--- config.mk ---
export PLATFORM = asap7
export DESIGN_NAME = gpi_pad_ctrl
export DESIGN_NICKNAME = d
export VERILOG_FILES = /design/src/rtl/gpi_pad_ctrl_pkg.sv /design/src/rtl/gpi_pad_debounce.sv /design/src/rtl/gpi_pad_ctrl.sv
export SDC_FILE = /design/constraint.sdc
export NUM_CORES = 1
export LEC_CHECK = 0
export ABC_AREA = 1
export BUFFER_PORTS_ARGS = -buffer_cell BUFx2_ASAP7_75t_R
export CORE_ASPECT_RATIO = 1.2
export CORE_UTILIZATION = 62
export CORNER = WC
export DETAILED_ROUTE_END_ITERATION = 6
export GPL_TIMING_DRIVEN = 0
export PLACE_DENSITY = 0.88
export SETUP_SLACK_MARGIN = 15.0
export SYNTH_ARGS = -nofsm -noshare
export SYNTH_HDL_FRONTEND = slang
export SYNTH_SLANG_ARGS = --single-unit
--- constraint.sdc ---
# times in ps, capacitances in fF
create_clock -name CLK_I -period 1490 [get_ports CLK_I]
set_clock_uncertainty 5 [all_clocks]
set_input_delay 74.5 -clock CLK_I [delete_from_list [all_inputs] [get_ports CLK_I]]
set_output_delay 74.5 -clock CLK_I [all_outputs]
set_load 2 [all_outputs]
--- src/rtl/gpi_pad_ctrl_pkg.sv ---
// Shared types and constants for the GPI pad controller.
// Optional build macro: GPI_CTRL_WAKE_EN (implements CFG bit7 and the WAKE_O output).
package gpi_pad_ctrl_pkg;

   // Pull-change sequencer states; the encoding is visible on DBG_STATE_O.
   typedef enum logic [2:0] {
      ST_IDLE    = 3'd0,
      ST_ISOLATE = 3'd1,
      ST_APPLY   = 3'd2,
      ST_SETTLE  = 3'd3,
      ST_ENABLE  = 3'd4
   } state_t;

   // Bit positions inside one CFG register.
   localparam int IE_B    = 0;
   localparam int STE_LSB = 1;
   localparam int PD_B    = 3;
   localparam int PU_B    = 4;
   localparam int RISE_B  = 5;
   localparam int FALL_B  = 6;
   localparam int WAKE_B  = 7;

   // Status register addresses, as offsets above the last CFG register (NPADS).
   localparam int PIN_OFS = 0;
   localparam int IRQ_OFS = 1;

   // Cycles the debouncer stays frozen after IE returns, so stale synchroniser bits drain.
   localparam int SYNC_FLUSH = 2;

   typedef struct packed {
      logic       wake_en;
      logic       fall_en;
      logic       rise_en;
      logic       pu;
      logic       pd;
      logic [1:0] ste;
      logic       ie;
   } cfg_t;

   // A pull change needs the isolate/apply/settle/enable sequence.
   function automatic logic pull_changed(input cfg_t a, input cfg_t b);
      return (a.pu != b.pu) || (a.pd != b.pd);
   endfunction

endpackage

--- src/rtl/gpi_pad_debounce.sv ---
// Single-pad input conditioner: 2-flop synchroniser, stability counter, debounced
// level and one-cycle rise/fall strobes that coincide with the PIN update.
// Counting is suspended while the pad is frozen, while IE is low, and for a short
// flush window after both are released.
module gpi_pad_debounce
   import gpi_pad_ctrl_pkg::*;
#(
   parameter int DEB_CYCLES = 16
) (
   input  logic clk_i,
   input  logic rst_i,
   input  logic di_i,
   input  logic ie_i,
   input  logic freeze_i,
   output logic pin_o,
   output logic rise_o,
   output logic fall_o
);

   localparam int CW = $clog2(DEB_CYCLES + 1);

   logic          sync1_q, sync1_d;
   logic          sync2_q, sync2_d;
   logic [CW-1:0] cnt_q, cnt_d;
   logic          pin_q, pin_d;
   logic [1:0]    hold_q, hold_d;
   logic          stall;

   // Next-state for synchroniser, flush window, stability counter and level.
   always_comb begin
      sync1_d = di_i;
      sync2_d = sync1_q;
      stall   = freeze_i | ~ie_i;
      hold_d  = stall ? 2'(SYNC_FLUSH) : ((hold_q != 2'd0) ? hold_q - 2'd1 : 2'd0);
      cnt_d   = cnt_q;
      pin_d   = pin_q;
      rise_o  = 1'b0;
      fall_o  = 1'b0;
      if (stall || (hold_q != 2'd0) || (sync2_q == pin_q)) begin
         cnt_d = '0;
      end else if (cnt_q == CW'(DEB_CYCLES - 1)) begin
         cnt_d  = '0;
         pin_d  = sync2_q;
         rise_o = sync2_q;
         fall_o = ~sync2_q;
      end else begin
         cnt_d = cnt_q + CW'(1);
      end
   end

   // Register all per-pad input state.
   always_ff @(posedge clk_i or posedge rst_i) begin
      if (rst_i) begin
         sync1_q <= 1'b0;
         sync2_q <= 1'b0;
         cnt_q   <= '0;
         pin_q   <= 1'b0;
         hold_q  <= 2'd0;
      end else begin
         sync1_q <= sync1_d;
         sync2_q <= sync2_d;
         cnt_q   <= cnt_d;
         pin_q   <= pin_d;
         hold_q  <= hold_d;
      end
   end

   assign pin_o = pin_q;

endmodule

--- src/rtl/gpi_pad_ctrl.sv ---
// GPI pad bank controller: config register file, glitch-safe pull sequencer,
// per-pad debounce and edge interrupt collection.
// Optional build macro: GPI_CTRL_WAKE_EN (CFG bit7 WAKE_EN and the WAKE_O output).
//
// Config handshake: the master raises CFG_REQ_I with WE/ADDR/WDATA stable and holds
// them until it sees CFG_ACK_O, a single-cycle pulse; read data is valid only while
// CFG_ACK_O is high. A request is accepted only in IDLE and never in the cycle that
// already carries an ack, so a master that drops REQ one cycle late is not serviced
// twice. A pull-changing write completes and acks even if REQ is dropped early.
module gpi_pad_ctrl
   import gpi_pad_ctrl_pkg::*;
#(
   parameter int NPADS         = 8,
   parameter int DEB_CYCLES    = 16,
   parameter int SETTLE_CYCLES = 32,
   parameter int ADDR_W        = $clog2(NPADS + 2)
) (
   input  logic                 CLK_I,
   input  logic                 RST_I,
   input  logic                 CFG_REQ_I,
   input  logic                 CFG_WE_I,
   input  logic [ADDR_W-1:0]    CFG_ADDR_I,
   input  logic [7:0]           CFG_WDATA_I,
   output logic                 CFG_ACK_O,
   output logic [7:0]           CFG_RDATA_O,
   output logic [NPADS-1:0]     IE_O,
   output logic [2*NPADS-1:0]   STE_O,
   output logic [NPADS-1:0]     PD_O,
   output logic [NPADS-1:0]     PU_O,
   input  logic [NPADS-1:0]     DI_I,
   output logic [NPADS-1:0]     PIN_O,
   output logic                 IRQ_O,
`ifdef GPI_CTRL_WAKE_EN
   output logic                 WAKE_O,
`endif
   output logic [2:0]           DBG_STATE_O
);

   localparam int IDX_W = (NPADS > 1) ? $clog2(NPADS) : 1;
   localparam int SET_W = $clog2(SETTLE_CYCLES + 1);
   localparam int RD_W  = (NPADS < 8) ? NPADS : 8;
   localparam logic [ADDR_W-1:0] A_PIN = ADDR_W'(NPADS + PIN_OFS);
   localparam logic [ADDR_W-1:0] A_IRQ = ADDR_W'(NPADS + IRQ_OFS);

   state_t                 state_q, state_d;
   logic [IDX_W-1:0]       seq_idx_q, seq_idx_d;
   cfg_t                   seq_cfg_q, seq_cfg_d;
   logic [SET_W-1:0]       settle_q, settle_d;
   logic                   ack_q, ack_d;
   logic [7:0]             rdata_q, rdata_d;
   cfg_t                   cfg_q [NPADS];
   cfg_t                   cfg_d [NPADS];
   logic [NPADS-1:0]       ie_q, ie_d;
   logic [NPADS-1:0]       pd_q, pd_d;
   logic [NPADS-1:0]       pu_q, pu_d;
   logic [2*NPADS-1:0]     ste_q, ste_d;
   logic [NPADS-1:0]       pend_q, pend_d;

   logic [NPADS-1:0]       pin, rise, fall, freeze, set, clr;
   logic [IDX_W-1:0]       addr_idx;
   logic                   is_cfg;
   cfg_t                   wr_cfg;

   assign addr_idx = CFG_ADDR_I[IDX_W-1:0];
   assign is_cfg   = (CFG_ADDR_I < ADDR_W'(NPADS));

`ifdef GPI_CTRL_WAKE_EN
   assign wr_cfg = cfg_t'(CFG_WDATA_I);
`else
   // Without the wake feature bit7 is never stored.
   logic wdata_unused;
   assign wdata_unused = CFG_WDATA_I[WAKE_B];
   assign wr_cfg       = cfg_t'({1'b0, CFG_WDATA_I[WAKE_B-1:0]});
`endif

   // Per-pad freeze while that pad is being sequenced, and enabled edge flags.
   always_comb begin
      freeze = '0;
      set    = '0;
      for (int i = 0; i < NPADS; i++) begin
         freeze[i] = (state_q != ST_IDLE) && (seq_idx_q == IDX_W'(i));
         set[i]    = (rise[i] & cfg_q[i].rise_en) | (fall[i] & cfg_q[i].fall_en);
      end
   end

   // Register-port decode and pull sequencer next state.
   always_comb begin
      state_d   = state_q;
      seq_idx_d = seq_idx_q;
      seq_cfg_d = seq_cfg_q;
      settle_d  = settle_q;
      ack_d     = 1'b0;
      rdata_d   = '0;
      cfg_d     = cfg_q;
      ie_d      = ie_q;
      pd_d      = pd_q;
      pu_d      = pu_q;
      ste_d     = ste_q;
      clr       = '0;
      case (state_q)
         ST_IDLE: begin
            if (CFG_REQ_I && !ack_q) begin
               ack_d = 1'b1;
               if (is_cfg) begin
                  if (!CFG_WE_I) begin
                     rdata_d = cfg_q[addr_idx];
                  end else if (pull_changed(wr_cfg, cfg_q[addr_idx])) begin
                     ack_d     = 1'b0;
                     state_d   = ST_ISOLATE;
                     seq_idx_d = addr_idx;
                     seq_cfg_d = wr_cfg;
                  end else begin
                     cfg_d[addr_idx]                = wr_cfg;
                     ie_d[addr_idx]                 = wr_cfg.ie;
                     ste_d[{addr_idx, 1'b0} +: 2]   = wr_cfg.ste;
                  end
               end else if (CFG_ADDR_I == A_PIN) begin
                  if (!CFG_WE_I) rdata_d[RD_W-1:0] = pin[RD_W-1:0];
               end else if (CFG_ADDR_I == A_IRQ) begin
                  if (CFG_WE_I) clr[RD_W-1:0] = CFG_WDATA_I[RD_W-1:0];
                  else          rdata_d[RD_W-1:0] = pend_q[RD_W-1:0];
               end
            end
         end
         ST_ISOLATE: begin
            ie_d[seq_idx_q] = 1'b0;
            state_d         = ST_APPLY;
         end
         ST_APPLY: begin
            pu_d[seq_idx_q]               = seq_cfg_q.pu;
            pd_d[seq_idx_q]               = seq_cfg_q.pd;
            ste_d[{seq_idx_q, 1'b0} +: 2] = seq_cfg_q.ste;
            settle_d                      = SET_W'(SETTLE_CYCLES - 1);
            state_d                       = ST_SETTLE;
         end
         ST_SETTLE: begin
            if (settle_q == '0) state_d = ST_ENABLE;
            else                settle_d = settle_q - SET_W'(1);
         end
         ST_ENABLE: begin
            ie_d[seq_idx_q]  = seq_cfg_q.ie;
            cfg_d[seq_idx_q] = seq_cfg_q;
            ack_d            = 1'b1;
            state_d          = ST_IDLE;
         end
         default: state_d = ST_IDLE;
      endcase
      // A new edge wins over a simultaneous write-1-to-clear.
      pend_d = (pend_q & ~clr) | set;
   end

   // Controller state, register file, pad outputs and pending flags.
   always_ff @(posedge CLK_I or posedge RST_I) begin
      if (RST_I) begin
         state_q   <= ST_IDLE;
         seq_idx_q <= '0;
         seq_cfg_q <= '0;
         settle_q  <= '0;
         ack_q     <= 1'b0;
         rdata_q   <= '0;
         for (int i = 0; i < NPADS; i++) cfg_q[i] <= '0;
         ie_q      <= '0;
         pd_q      <= '0;
         pu_q      <= '0;
         ste_q     <= '0;
         pend_q    <= '0;
      end else begin
         state_q   <= state_d;
         seq_idx_q <= seq_idx_d;
         seq_cfg_q <= seq_cfg_d;
         settle_q  <= settle_d;
         ack_q     <= ack_d;
         rdata_q   <= rdata_d;
         cfg_q     <= cfg_d;
         ie_q      <= ie_d;
         pd_q      <= pd_d;
         pu_q      <= pu_d;
         ste_q     <= ste_d;
         pend_q    <= pend_d;
      end
   end

   for (genvar g = 0; g < NPADS; g++) begin : g_pad
      gpi_pad_debounce #(.DEB_CYCLES(DEB_CYCLES)) u_deb (
         .clk_i    (CLK_I),
         .rst_i    (RST_I),
         .di_i     (DI_I[g]),
         .ie_i     (ie_q[g]),
         .freeze_i (freeze[g]),
         .pin_o    (pin[g]),
         .rise_o   (rise[g]),
         .fall_o   (fall[g])
      );
   end

`ifdef GPI_CTRL_WAKE_EN
   logic [NPADS-1:0] wake_en;

   // Gather WAKE_EN bits; the wake path itself uses the raw pad input so it works unclocked.
   always_comb begin
      wake_en = '0;
      for (int i = 0; i < NPADS; i++) wake_en[i] = cfg_q[i].wake_en;
   end

   assign WAKE_O = |(wake_en & ie_q & (DI_I ^ pin));
`endif

   assign CFG_ACK_O   = ack_q;
   assign CFG_RDATA_O = rdata_q;
   assign IE_O        = ie_q;
   assign STE_O       = ste_q;
   assign PD_O        = pd_q;
   assign PU_O        = pu_q;
   assign PIN_O       = pin;
   assign IRQ_O       = |pend_q;
   assign DBG_STATE_O = state_q;

endmodule

==> impl_metrics.yaml, run 1 <==
placed_design:
  port_buffers: 82
  place_ws_ps: 881.0
  dp_hpwl_um: 3225
  place_inst: 1824
  routabilityCongestion: 0.6162
clock_network:
  clock_sinks: 212
  ctsHtreeMaxLevel: 1
  cts.path.max_buffers: 3
  clockRootBuffer: "BUFx4"
  insertion_delay_ps: 147
  clk_pin_slew_ps: 24
  cts_tree: "done"
  cts_setup_buffers: 0
  numCtsBuffers: 27
grt:
  overflow: 0
  track_usage: 0.1376
  grt_pass1_vias: 12940
  use_m3: 0.3102
  top_usage_layer: "M3"
  grtUsagem4: 0.03810
  grt_max_degree: 42
  grt_first_pass_wirelength_um: 6651
  use_m2: 0.2946
sta:
  slew_violations: 0
  setup_violations: 0
  clock.fmax_ghz: 1.613
  slew_headroom: 0.4971
  finalHoldViolations: 0
  fin_hold_ws_ps: 4.338
  rsz0062_at_grt: "false"
  period_share: 0.4161
  setup_slack_ps: 870.1
  min_period_ps: 619.9
  setup-tns-final_ps: 0
  worst_pin_slew_ps: 160.9
finish:
  post-route-util: 0.7314
  layout_common_cells: "260 x INVx1, 212 x DFFASRHQNx1, 212 x TIEHIx1"
  final_cell_count_no_fill: 1914
  multi_input_area_um2: 86.59
  nets: 1780
  diodes: 0
  layout_commonest_cell: "INVx1"
  layout-drive-gt1-share: 0.2198
  syn2layout_area_growth_pct: 16.81
  fillers: 1406
  seq_area_um2: 80.37
routing:
  wl_per_cell_um: 2.257
  vias_per_cell: 7.335
  drt_iter0_markers: 473
  wirelength_um: 4320
  firstDrtPassIters: 4
  vias: 14040
  drc: 0
  antenna_left: 0
logic_synthesis:
  yosysSeqAreaShare: 0.4293
  avgSynthCellArea_um2: 0.1352
  synth_seq_cells: 212
  netlist_area_um2: 187.2
  yosysWarnings: 1
  synth_cell_types: 32
  syn_inst: 1385
pwr:
  switching_power_w: 0.0001838
  combPwrFrac: 0.429
  power_leakage_nw: 2227
  clockPowerShare: 0.266
  p_int_w: 0.0002555
  seq_power_share: 0.305
  p_per_area_mw_per_mm2: 2019
  switching_share: 0.4163
  ir_drop_mv: 1.017
floorplanning:
  die_area_um2: 375.8
  initial_utilization: 0.6261
  coreArea_um2: 299.0
  rows: 70
  die_height_um: 21.04
  io_pins: 85
  die_width_um: 17.86
worst_setup_path:
  cp_data_arrival_time_ps: 725
  worstPathMaxFanout: 10
  crit_required_ps: 1595
  worst-setup-path-type: "reg2reg"
  start_kind: "flip-flop"
  end_kind: "flip-flop"
status:
  status: "finished clean"
worst_hold_path:
  min_path_type: "in2reg"
flow_run:
  drv_cap: 0
## power by group through the flow
stage	combinational [W]	sequential [W]	clock (W)
3_3_place_gp	0.000181	0.000137	0
4_1_cts	0.000187	0.000135	0.000117
6_report	0.000189	0.000135	0.000117
2_1_floorplan	0.000148	0.000136	0
5_1_grt	0.000196	0.000136	0.000122
3_5_place_dp	0.000184	0.000137	0
## per-layer routing
layer / wire (um) / vias to the layer above
M4: 668 / 140
M3: 2280 / 1311
M7: 0 / -
M2: 1237 / 7480
M1: - / 5109
M5: 133 / 0
M6: 0 / 0
## cell usage after synthesis
cell type      n  area share
TIEHIx1        1     0.00023
BUFx4f         2      0.0012
NAND2x1      108       0.050
NOR2x1        69       0.032
NAND3x1       83       0.071
OR5x1          1     0.00062
AO21x1        90       0.042
AOI22x1        5      0.0039
OR4x1          1     0.00055
OAI21x1      116       0.072
DFFASRHQNx1  212        0.43
XOR2x2         3      0.0026
OR3x1         12      0.0056
INVx2          8      0.0025
BUFx6f         7      0.0055
AND2x2        43       0.020
OA211x2        8      0.0050
BUFx2         65       0.025
BUFx12f        5      0.0070
NOR2x2         5      0.0039
AO32x1        74       0.046
AND3x1        95       0.044
OA21x2        42       0.023
INVx3          1     0.00039
AO22x1         5      0.0035
INVx1        261       0.061
AO221x1       10      0.0078
AND4x1         5      0.0027
OA22x2         1     0.00078
BUFx3         11      0.0051
NAND2x2       10      0.0078
AOI21x1       26       0.016
## path summary, 6_finish.rpt
path,slack (ps),cells after the start,end,start
setup / recovery,870,8,IE_O[0],DBG_STATE_O[1]
hold / removal,4,4,CFG_ACK_O,CFG_WE_I
setup reg to reg,870,8,IE_O[0],DBG_STATE_O[1]
hold reg to reg,57,1,g_pad[2].u_deb.sync2_q,g_pad[2].u_deb.sync1_q
max in group asynchronous,1268,8,settle_q[4],RST_I
min in group asynchronous,19,5,cfg_q[32],RST_I
## logic make-up (layout without fill, tap and decap cells)
kind of cell / count (synthesis) / after routing / synth area share
other cells: 1 / 212 / 0.0002336
simple gates: 432 / 432 / 0.2395
flops: 212 / 212 / 0.4293
compound gates: 377 / 377 / 0.2205
xor+xnor: 3 / 3 / 0.002570
buf+inv: 360 / 538 / 0.1080
## registers in the layout, summed over array words and instances, names as in the netlist
name,cells
CFG_ACK_O,1
CFG_RDATA_O,8
DBG_STATE_O,3
IE_O,8
PD_O,8
PU_O,8
STE_O,16
cfg_q,56
g_pad.u_deb.cnt_q,40
g_pad.u_deb.hold_q,16
g_pad.u_deb.pin_o,8
g_pad.u_deb.sync1_q,8
g_pad.u_deb.sync2_q,8
pend_q,8
seq_cfg_q,7
seq_idx_q,3
settle_q,6
## cell type report
class	instances	area share
clock buffer	46	0.03213
tap	140	0.01867
sequential	212	0.3675
multi-input combinational	812	0.3959
buffer	90	0.03780
timing repair buffer	131	0.05020
inverter	270	0.05487
tie	212	0.04240
clock inverter	1	0.0005333
## what timing repair did
action,CTS,global route
hold endpoints to repair,35,8
resized for setup,0,0
hold buffers,35,8
## critical path, cell delays in order (launching register included)
cell and delay [ps]:
DFFASRHQNx1 117, NAND2x1 39, NOR2x1 49, NOR2x1 77
INVx1 66, BUFx2 74, AOI21x1 88, OAI21x1 34
NAND2x1 27
## through the flow
step	cell area, um^2	power [W]
final	218.7	0.0004415
after global routing	218.7	0.0004541
after CTS	218.1	0.0004387
after detailed placement	208.4	0.0003211
after global placement	206.5	0.0003176
after floorplan	196.5	0.0002837
Note: power is estimated with default switching activity, not from simulation.
==> inputs of run 2 (changes only) <==
--- a/config.mk
+++ b/config.mk
@@ -5,14 +5,14 @@
 export SDC_FILE = /design/constraint.sdc
 export NUM_CORES = 1
 export LEC_CHECK = 0
-export ABC_AREA = 1
+export ABC_AREA = 0
 export BUFFER_PORTS_ARGS = -buffer_cell BUFx2_ASAP7_75t_R
 export CORE_ASPECT_RATIO = 1.2
-export CORE_UTILIZATION = 62
+export CORE_UTILIZATION = 61
 export CORNER = WC
 export DETAILED_ROUTE_END_ITERATION = 6
 export GPL_TIMING_DRIVEN = 0
-export PLACE_DENSITY = 0.88
+export PLACE_DENSITY = 0.87
 export SETUP_SLACK_MARGIN = 15.0
 export SYNTH_ARGS = -nofsm -noshare
 export SYNTH_HDL_FRONTEND = slang
==> constraint.sdc (replaced) <==
# times in ps, capacitances in fF
create_clock -name CLK_I -period 590 [get_ports CLK_I]
set_clock_uncertainty 5 [all_clocks]
set_input_delay 29.5 -clock CLK_I [delete_from_list [all_inputs] [get_ports CLK_I]]
set_output_delay 29.5 -clock CLK_I [all_outputs]
set_load 2 [all_outputs]
==> run 2 against run 1 <==
Compared with the run above:
- wire length down 6.9%
- synthesized cell count down 14%
- sequential cell count unchanged
- sequential share of layout area up 3.1 points
- power rose to 3.2 times the previous value
- synthesized area down 10%
- non-clock buffer count up 35
- critical endpoint is now IE_O[2]
==> impl_metrics.yaml, run 2 <==
logic_synthesis:
  synth_xor_area_frac: 0.01905
  netlist_area_um2: 168.4
  yosysWarnings: 1
  synth-simple-area-share: 0.1810
  ys.flop_type: "DFFASRHQNx1"
  synth_cell_types: 35
  synthAdderAreaFrac: 0
  avgSynthCellArea_um2: 0.1415
  synth.area.top_cells: "DFFASRHQNx1 48%, OA21x2 5.6%, NAND2x1 4.9%"
  ys_async_sr_fraction: 1.000
  synth_comb_area_leader: "compound AO/OA/AOI/OAI gates"
  synth_most_common_cell: "DFFASRHQNx1"
  yosysSeqAreaShare: 0.4772
  synth_compound_area_frac: 0.2406
  yosysTopAreaCell: "DFFASRHQNx1"
  syn_inst: 1190
  synth_seq_cells: 212
  yosysTopAreaCellShare: 0.4772
  ys_top_cells_by_count: "212 x DFFASRHQNx1, 157 x INVx1, 94 x NAND2x1"
grt:
  grt_max_degree: 57
  grt_pass1_vias: 11796
  grt_first_pass_wirelength_um: 6174
  overflow: 0
  track_usage: 0.1383
placed_design:
  place_ws_ps: -55.85
  port_buffers: 78
  place_inst: 1617
  dp_hpwl_um: 2922
  routabilityCongestion: 0.6238
worst_setup_path:
  cp_data_arrival_time_ps: 667
  start_kind: "flip-flop"
  crit_required_ps: 694
  crit_buf_inv: 2
  crit_chain: "NAND2x1, OA211x2, AO21x1, OR3x1, AOI211x1, BUFx6f, BUFx3, NAND2x1, OA211x2, NOR3x1"
  end_kind: "flip-flop"
  critPathTopFamily: "compound AO/OA/AOI/OAI gates"
  worstPathMaxFanout: 10
  reg2reg_from: "cfg_q[44]"
  cp-startpoint: "cfg_q[44]"
  crit_path_max_incr_delay_ps: 102
  critPathSlowestCell: "DFFASRHQNx1"
  worst-setup-path-type: "reg2reg"
worst_hold_path:
  min_path_type: "in2reg"
  min_from: "CFG_ADDR_I[0]"
clock_network:
  numCtsBuffers: 25
  clock_sinks: 212
  ctsHtreeMaxLevel: 1
  clockRootBuffer: "BUFx4"
  cts_tree: "done"
  cts.path.max_buffers: 3
  clk_pin_slew_ps: 25
  insertion_delay_ps: 145
finish:
  seq_area_um2: 80.37
  nets: 1619
  layout-drive-gt1-share: 0.3416
  layout_commonest_cell: "BUFx2"
  largest_reg_flops: 56
  syn2layout_area_growth_pct: 19.67
  diodes: 0
  layout_common_cells: "243 x BUFx2, 212 x DFFASRHQNx1, 212 x TIEHIx1"
  regMostFlops: "cfg_q"
  multi_input_area_um2: 74.21
  reg_top3: "cfg_q x56, g_pad.u_deb.cnt_q x40"
  fillers: 1343
  final_cell_count_no_fill: 1744
routing:
  firstDrtPassIters: 4
  vias_per_cell: 7.422
  drc: 0
  wl_m3_um: 2097
  wirelength_um: 4021
  m4_wirelength_um: 618
  wl_m2_um: 1138
  drt_iter0_markers: 353
  wl_per_cell_um: 2.306
  antenna_left: 0
  vias: 12944
floorplanning:
  die_height_um: 20.20
  die_width_um: 17.17
  initial_utilization: 0.6157
  io_pins: 85
  coreArea_um2: 273.5
  rows: 67
  die_area_um2: 346.8
flow_run:
  drv_cap: 0
pwr:
  combPwrFrac: 0.422
  switching_share: 0.3693
  p_int_w: 0.0008774
  p_per_area_mw_per_mm2: 6919
  power_w: 0.001394
  clockPowerShare: 0.194
  switching_power_w: 0.0005149
  seq_power_share: 0.384
  ir_drop_mv: 2.278
  power_leakage_nw: 2016
sta:
  worst_pin_slew_ps: 182.1
  period_share: 0.9549
  clock.fmax_ghz: 1.775
  min_period_ps: 563.4
  slew_headroom: 0.4308
  setup_violations: 0
  finalHoldViolations: 0
  fin_hold_ws_ps: 2.631
  setup_slack_ps: 26.60
  slew_violations: 0
  rsz0062_at_grt: "false"
status:
  status: "finished clean"
run 2: changes by cell type in the layout (fill, tap and decap cells not counted), sizes merged, moves of 17 or more:
| cell | previous run | this run |
|---|---|---|
| OR3 | 12 | 49 |
| OAI21 | 116 | 31 |
| AO32 | 74 | 45 |
| XOR2 | 3 | 20 |
| BUF | 267 | 296 |
| OA211 | 8 | 52 |
| NAND3 | 83 | 0 |
| OA21 | 42 | 93 |
| AND3 | 95 | 68 |
| INV | 271 | 161 |
| NAND2 | 118 | 95 |
| NOR2 | 74 | 25 |
| OR2 | 0 | 23 |
run 2: per-layer routing:
layer  GRT usage  vias to the layer above  part of all wire
M1             -                     4646                 -
M2        0.2939                     6911              0.28
M3        0.3043                     1222              0.52
M4       0.03805                      165              0.15
M5       0.03723                        0             0.041
M6             0                        0                 0
M7             0                        -                 0
run 2: area by class of cell:
class	instances	area share
Buffer	89	0.03429
Clock buffer	40	0.03053
Clock inverter	2	0.0007235
Inverter	159	0.03502
Multi-Input combinational cell	729	0.3683
Sequential cell	212	0.3988
Tap cell	134	0.01939
Tie cell	212	0.04601
Timing Repair Buffer	167	0.06699
run 2: cells by family after synthesis:
family / after synthesis
AO/OA/AOI/OAI: 368
AND/OR/NAND/NOR: 341
buffers and inverters: 248
flip-flops: 212
XOR/XNOR: 20
other: 1
run 2: worst paths after layout:
path	endpoint	cells after the start	slack (ps)
setup / recovery	IE_O[2]	10	27
hold / removal	cfg_q[26]	6	3
setup reg to reg	IE_O[2]	10	27
hold reg to reg	g_pad[5].u_deb.sync2_q	1	59
max in group asynchronous	STE_O[0]	9	391
min in group asynchronous	g_pad[6].u_deb.pin_o	7	24
run 2: power by group through the flow:
stage          Sequential (W)  Clock, W  Combinational (W)
6_report             0.000535  0.000270           0.000589
5_1_grt              0.000540  0.000281           0.000612
4_1_cts              0.000533  0.000268           0.000580
3_5_place_dp         0.000540         0           0.000567
3_3_place_gp         0.000539         0           0.000556
2_1_floorplan        0.000526         0           0.000457
run 2: tightest hold or removal path, delay by kind of cell:
family / cells / cell delay [ps]
and+or+nand+nor: 1 / 37
AOI/OAI and AO/OA: 2 / 33
buffers and inverters: 3 / 75
run 2: timing repair:
action	in CTS	in global routing
setup buffers	3	7
hold buffers	73	2
resized for setup	0	6
pin swaps	1	1
endpoints found under the hold margin	178	14
setup endpoints to repair	74	24
run 2: stage by stage:
stage	utilization	setup TNS, ps	cell area, um^2
2_1_floorplan	-	0	177.6
3_3_place_gp	0.6845	-21935	187.2
3_5_place_dp	0.6903	-1681	188.8
4_1_cts	0.7339	0	200.7
5_1_grt	0.7368	0	201.5
6_report	0.7368	0	201.5
==> inputs of run 3 (changes only) <==
--- a/config.mk
+++ b/config.mk
@@ -6,13 +6,13 @@
 export NUM_CORES = 1
 export LEC_CHECK = 0
 export ABC_AREA = 0
-export BUFFER_PORTS_ARGS = -buffer_cell BUFx2_ASAP7_75t_R
 export CORE_ASPECT_RATIO = 1.2
-export CORE_UTILIZATION = 61
+export CORE_UTILIZATION = 63
 export CORNER = WC
 export DETAILED_ROUTE_END_ITERATION = 6
+export DONT_BUFFER_PORTS = 1
 export GPL_TIMING_DRIVEN = 0
-export PLACE_DENSITY = 0.87
+export PLACE_DENSITY = 0.86
 export SETUP_SLACK_MARGIN = 15.0
 export SYNTH_ARGS = -nofsm -noshare
 export SYNTH_HDL_FRONTEND = slang
==> run 3 against run 2 <==
Compared with the run above:
- core utilization increased by 0.69 points
- sequential cell count did not move
- critical path depth down 1
- sequential power about the same
- setup slack lost 1.6 ps
- cell count is 3.7% lower
- clock-buffer cell count decreased by 1
- power decreased by 2.7%
- register-to-register slack got worse by 2 ps
- global-route usage is 0.58 points higher
- final area shrank 2.3%
- critical endpoint is now cfg_q[6]
==> impl_metrics.yaml, run 3 (synthesized netlist as in run 2, its figures left out) <==
pwr:
  p_per_area_mw_per_mm2: 6891
  ir_drop_mv: 2.355
  power_leakage_nw: 1933
sta:
  rsz0062_at_grt: "false"
  min_period_ps: 565.0
  worst_pin_slew_ps: 125.5
  setup_violations: 0
  finalHoldViolations: 0
  setup-tns-final_ps: 0
  slew_violations: 0
  period_share: 0.9577
  setup_slack_ps: 24.97
  clock.fmax_ghz: 1.770
  slew_headroom: 0.6077
grt:
  track_usage: 0.1441
  overflow: 0
  grt_max_degree: 61
  grt_pass1_vias: 11570
  grt_first_pass_wirelength_um: 6142
routing:
  wirelength_um: 4062
  wl_per_cell_um: 2.419
  drt_iter0_markers: 338
  antenna_left: 0
  vias: 12815
  drc: 0
  vias_per_cell: 7.633
  firstDrtPassIters: 6
status:
  status: "finished clean"
floorplanning:
  coreArea_um2: 264.6
  rows: 66
  io_pins: 85
  die_width_um: 16.92
  die_area_um2: 336.9
  initial_utilization: 0.6364
  die_height_um: 19.91
worst_setup_path:
  r2r-end: "cfg_q[6]"
  crit_required_ps: 691
  worst-setup-path-type: "reg2reg"
  endpoint: "cfg_q[6]"
  cp-startpoint: "DBG_STATE_O[1]"
  start_kind: "flip-flop"
  worstPathMaxFanout: 10
  rr_worst_depth: 9
  cp_data_arrival_time_ps: 666
  ff2ff_setup_slack_ps: 25
  reg2reg_from: "DBG_STATE_O[1]"
  end_kind: "flip-flop"
finish:
  diodes: 0
  reg_top3: "cfg_q x56, g_pad.u_deb.cnt_q x40"
  final_area_um2: 196.8
  nets: 1558
  layout-drive-gt1-share: 0.3148
  layout_common_cells: "212 x DFFASRHQNx1, 212 x TIEHIx1, 181 x BUFx2"
  final_cell_count_no_fill: 1679
  syn2layout_area_growth_pct: 16.87
  largest_reg_flops: 56
  regMostFlops: "cfg_q"
clock_network:
  clockRootBuffer: "BUFx4"
  clk_pin_slew_ps: 23
  cts.path.max_buffers: 3
  numCtsBuffers: 25
  clock_sinks: 212
  insertion_delay_ps: 145
  cts_tree: "done"
  ctsHtreeMaxLevel: 1
placed_design:
  dpl-instance-area_um2: 182.9
  routabilityCongestion: 0.6181
  place_ws_ps: -59.17
  dp_hpwl_um: 2903
  place_inst: 1536
  port_buffers: 0
worst_hold_path:
  min_path_type: "in2reg"
flow_run:
  drv_cap: 0
-- run 3: cell count changes in the layout (fill, tap and decap cells not counted), sizes merged --
cell,change
INV,-1
BUF,-62
-- run 3: final cells by class --
type	count	area, um^2
Fill cell	1259	67.83
Timing Repair Buffer	106	9.025
Multi-Input combinational cell	729	74.21
Sequential cell	212	80.37
Clock inverter	1	0.08748
Inverter	159	7.057
Clock buffer	39	6.080
Buffer	89	6.853
Tie cell	212	9.273
Tap cell	132	3.849
-- run 3: worst max-delay path, stage by stage (launching register included) --
cell and delay [ps]:
DFFASRHQNx1 92, BUFx2 55, NAND2x1 36, OR2x2 54, NOR2x1 50, AO21x1 47
NAND2x1 20, AO21x1 50, BUFx2 67, OA21x2 46
-- run 3: repair_timing --
item	CTS	global route
setup endpoints to repair	74	16
hold buffers	93	2
setup buffers	4	4
pin swaps	1	1
hold endpoints to repair	253	3
-- run 3: worst min-delay path by stage --
stage	start	endpoint	cells after the start
floorplan	DI_I[0]	g_pad[0].u_deb.sync1_q	0
global placement	DI_I[2]	g_pad[2].u_deb.sync1_q	0
detailed placement	DI_I[4]	g_pad[4].u_deb.sync1_q	0
CTS	CFG_REQ_I	CFG_ACK_O	5
global route	CFG_WDATA_I[2]	seq_cfg_q[2]	4
finish	CFG_WDATA_I[2]	seq_cfg_q[2]	4
-- run 3: layer usage --
metal  GRT usage  share of wire  up-vias  wire length [um]
M2        0.3096           0.28     6866              1123
M5       0.04293          0.044        0               177
M6             0              0        0                 0
M1             -              -     4522                 -
M7             0              0        -                 0
M3        0.3119           0.52     1258              2108
M4       0.03947           0.16      169               652
-- run 3: through the flow --
stage | hold WS (ps) | util | power, W
final | 6.999 | 0.7437 | 0.001356
after global routing | 2.286 | 0.7437 | 0.001393
after CTS | 1.203 | 0.7417 | 0.001343
after detailed placement | 5.693 | 0.6910 | 0.001067
after global placement | 5.696 | 0.6858 | 0.001057
after floorplan | 5.643 | - | 0.0009836
-- run 3: where the power goes --
group	total (W)	switching, W	internal (W)
clock	0.000267	0.000114	0.000153
sequential	0.000535	0.0000878	0.000447
combinational	0.000554	0.000304	0.000249
total	0.00136	0.000506	0.000848
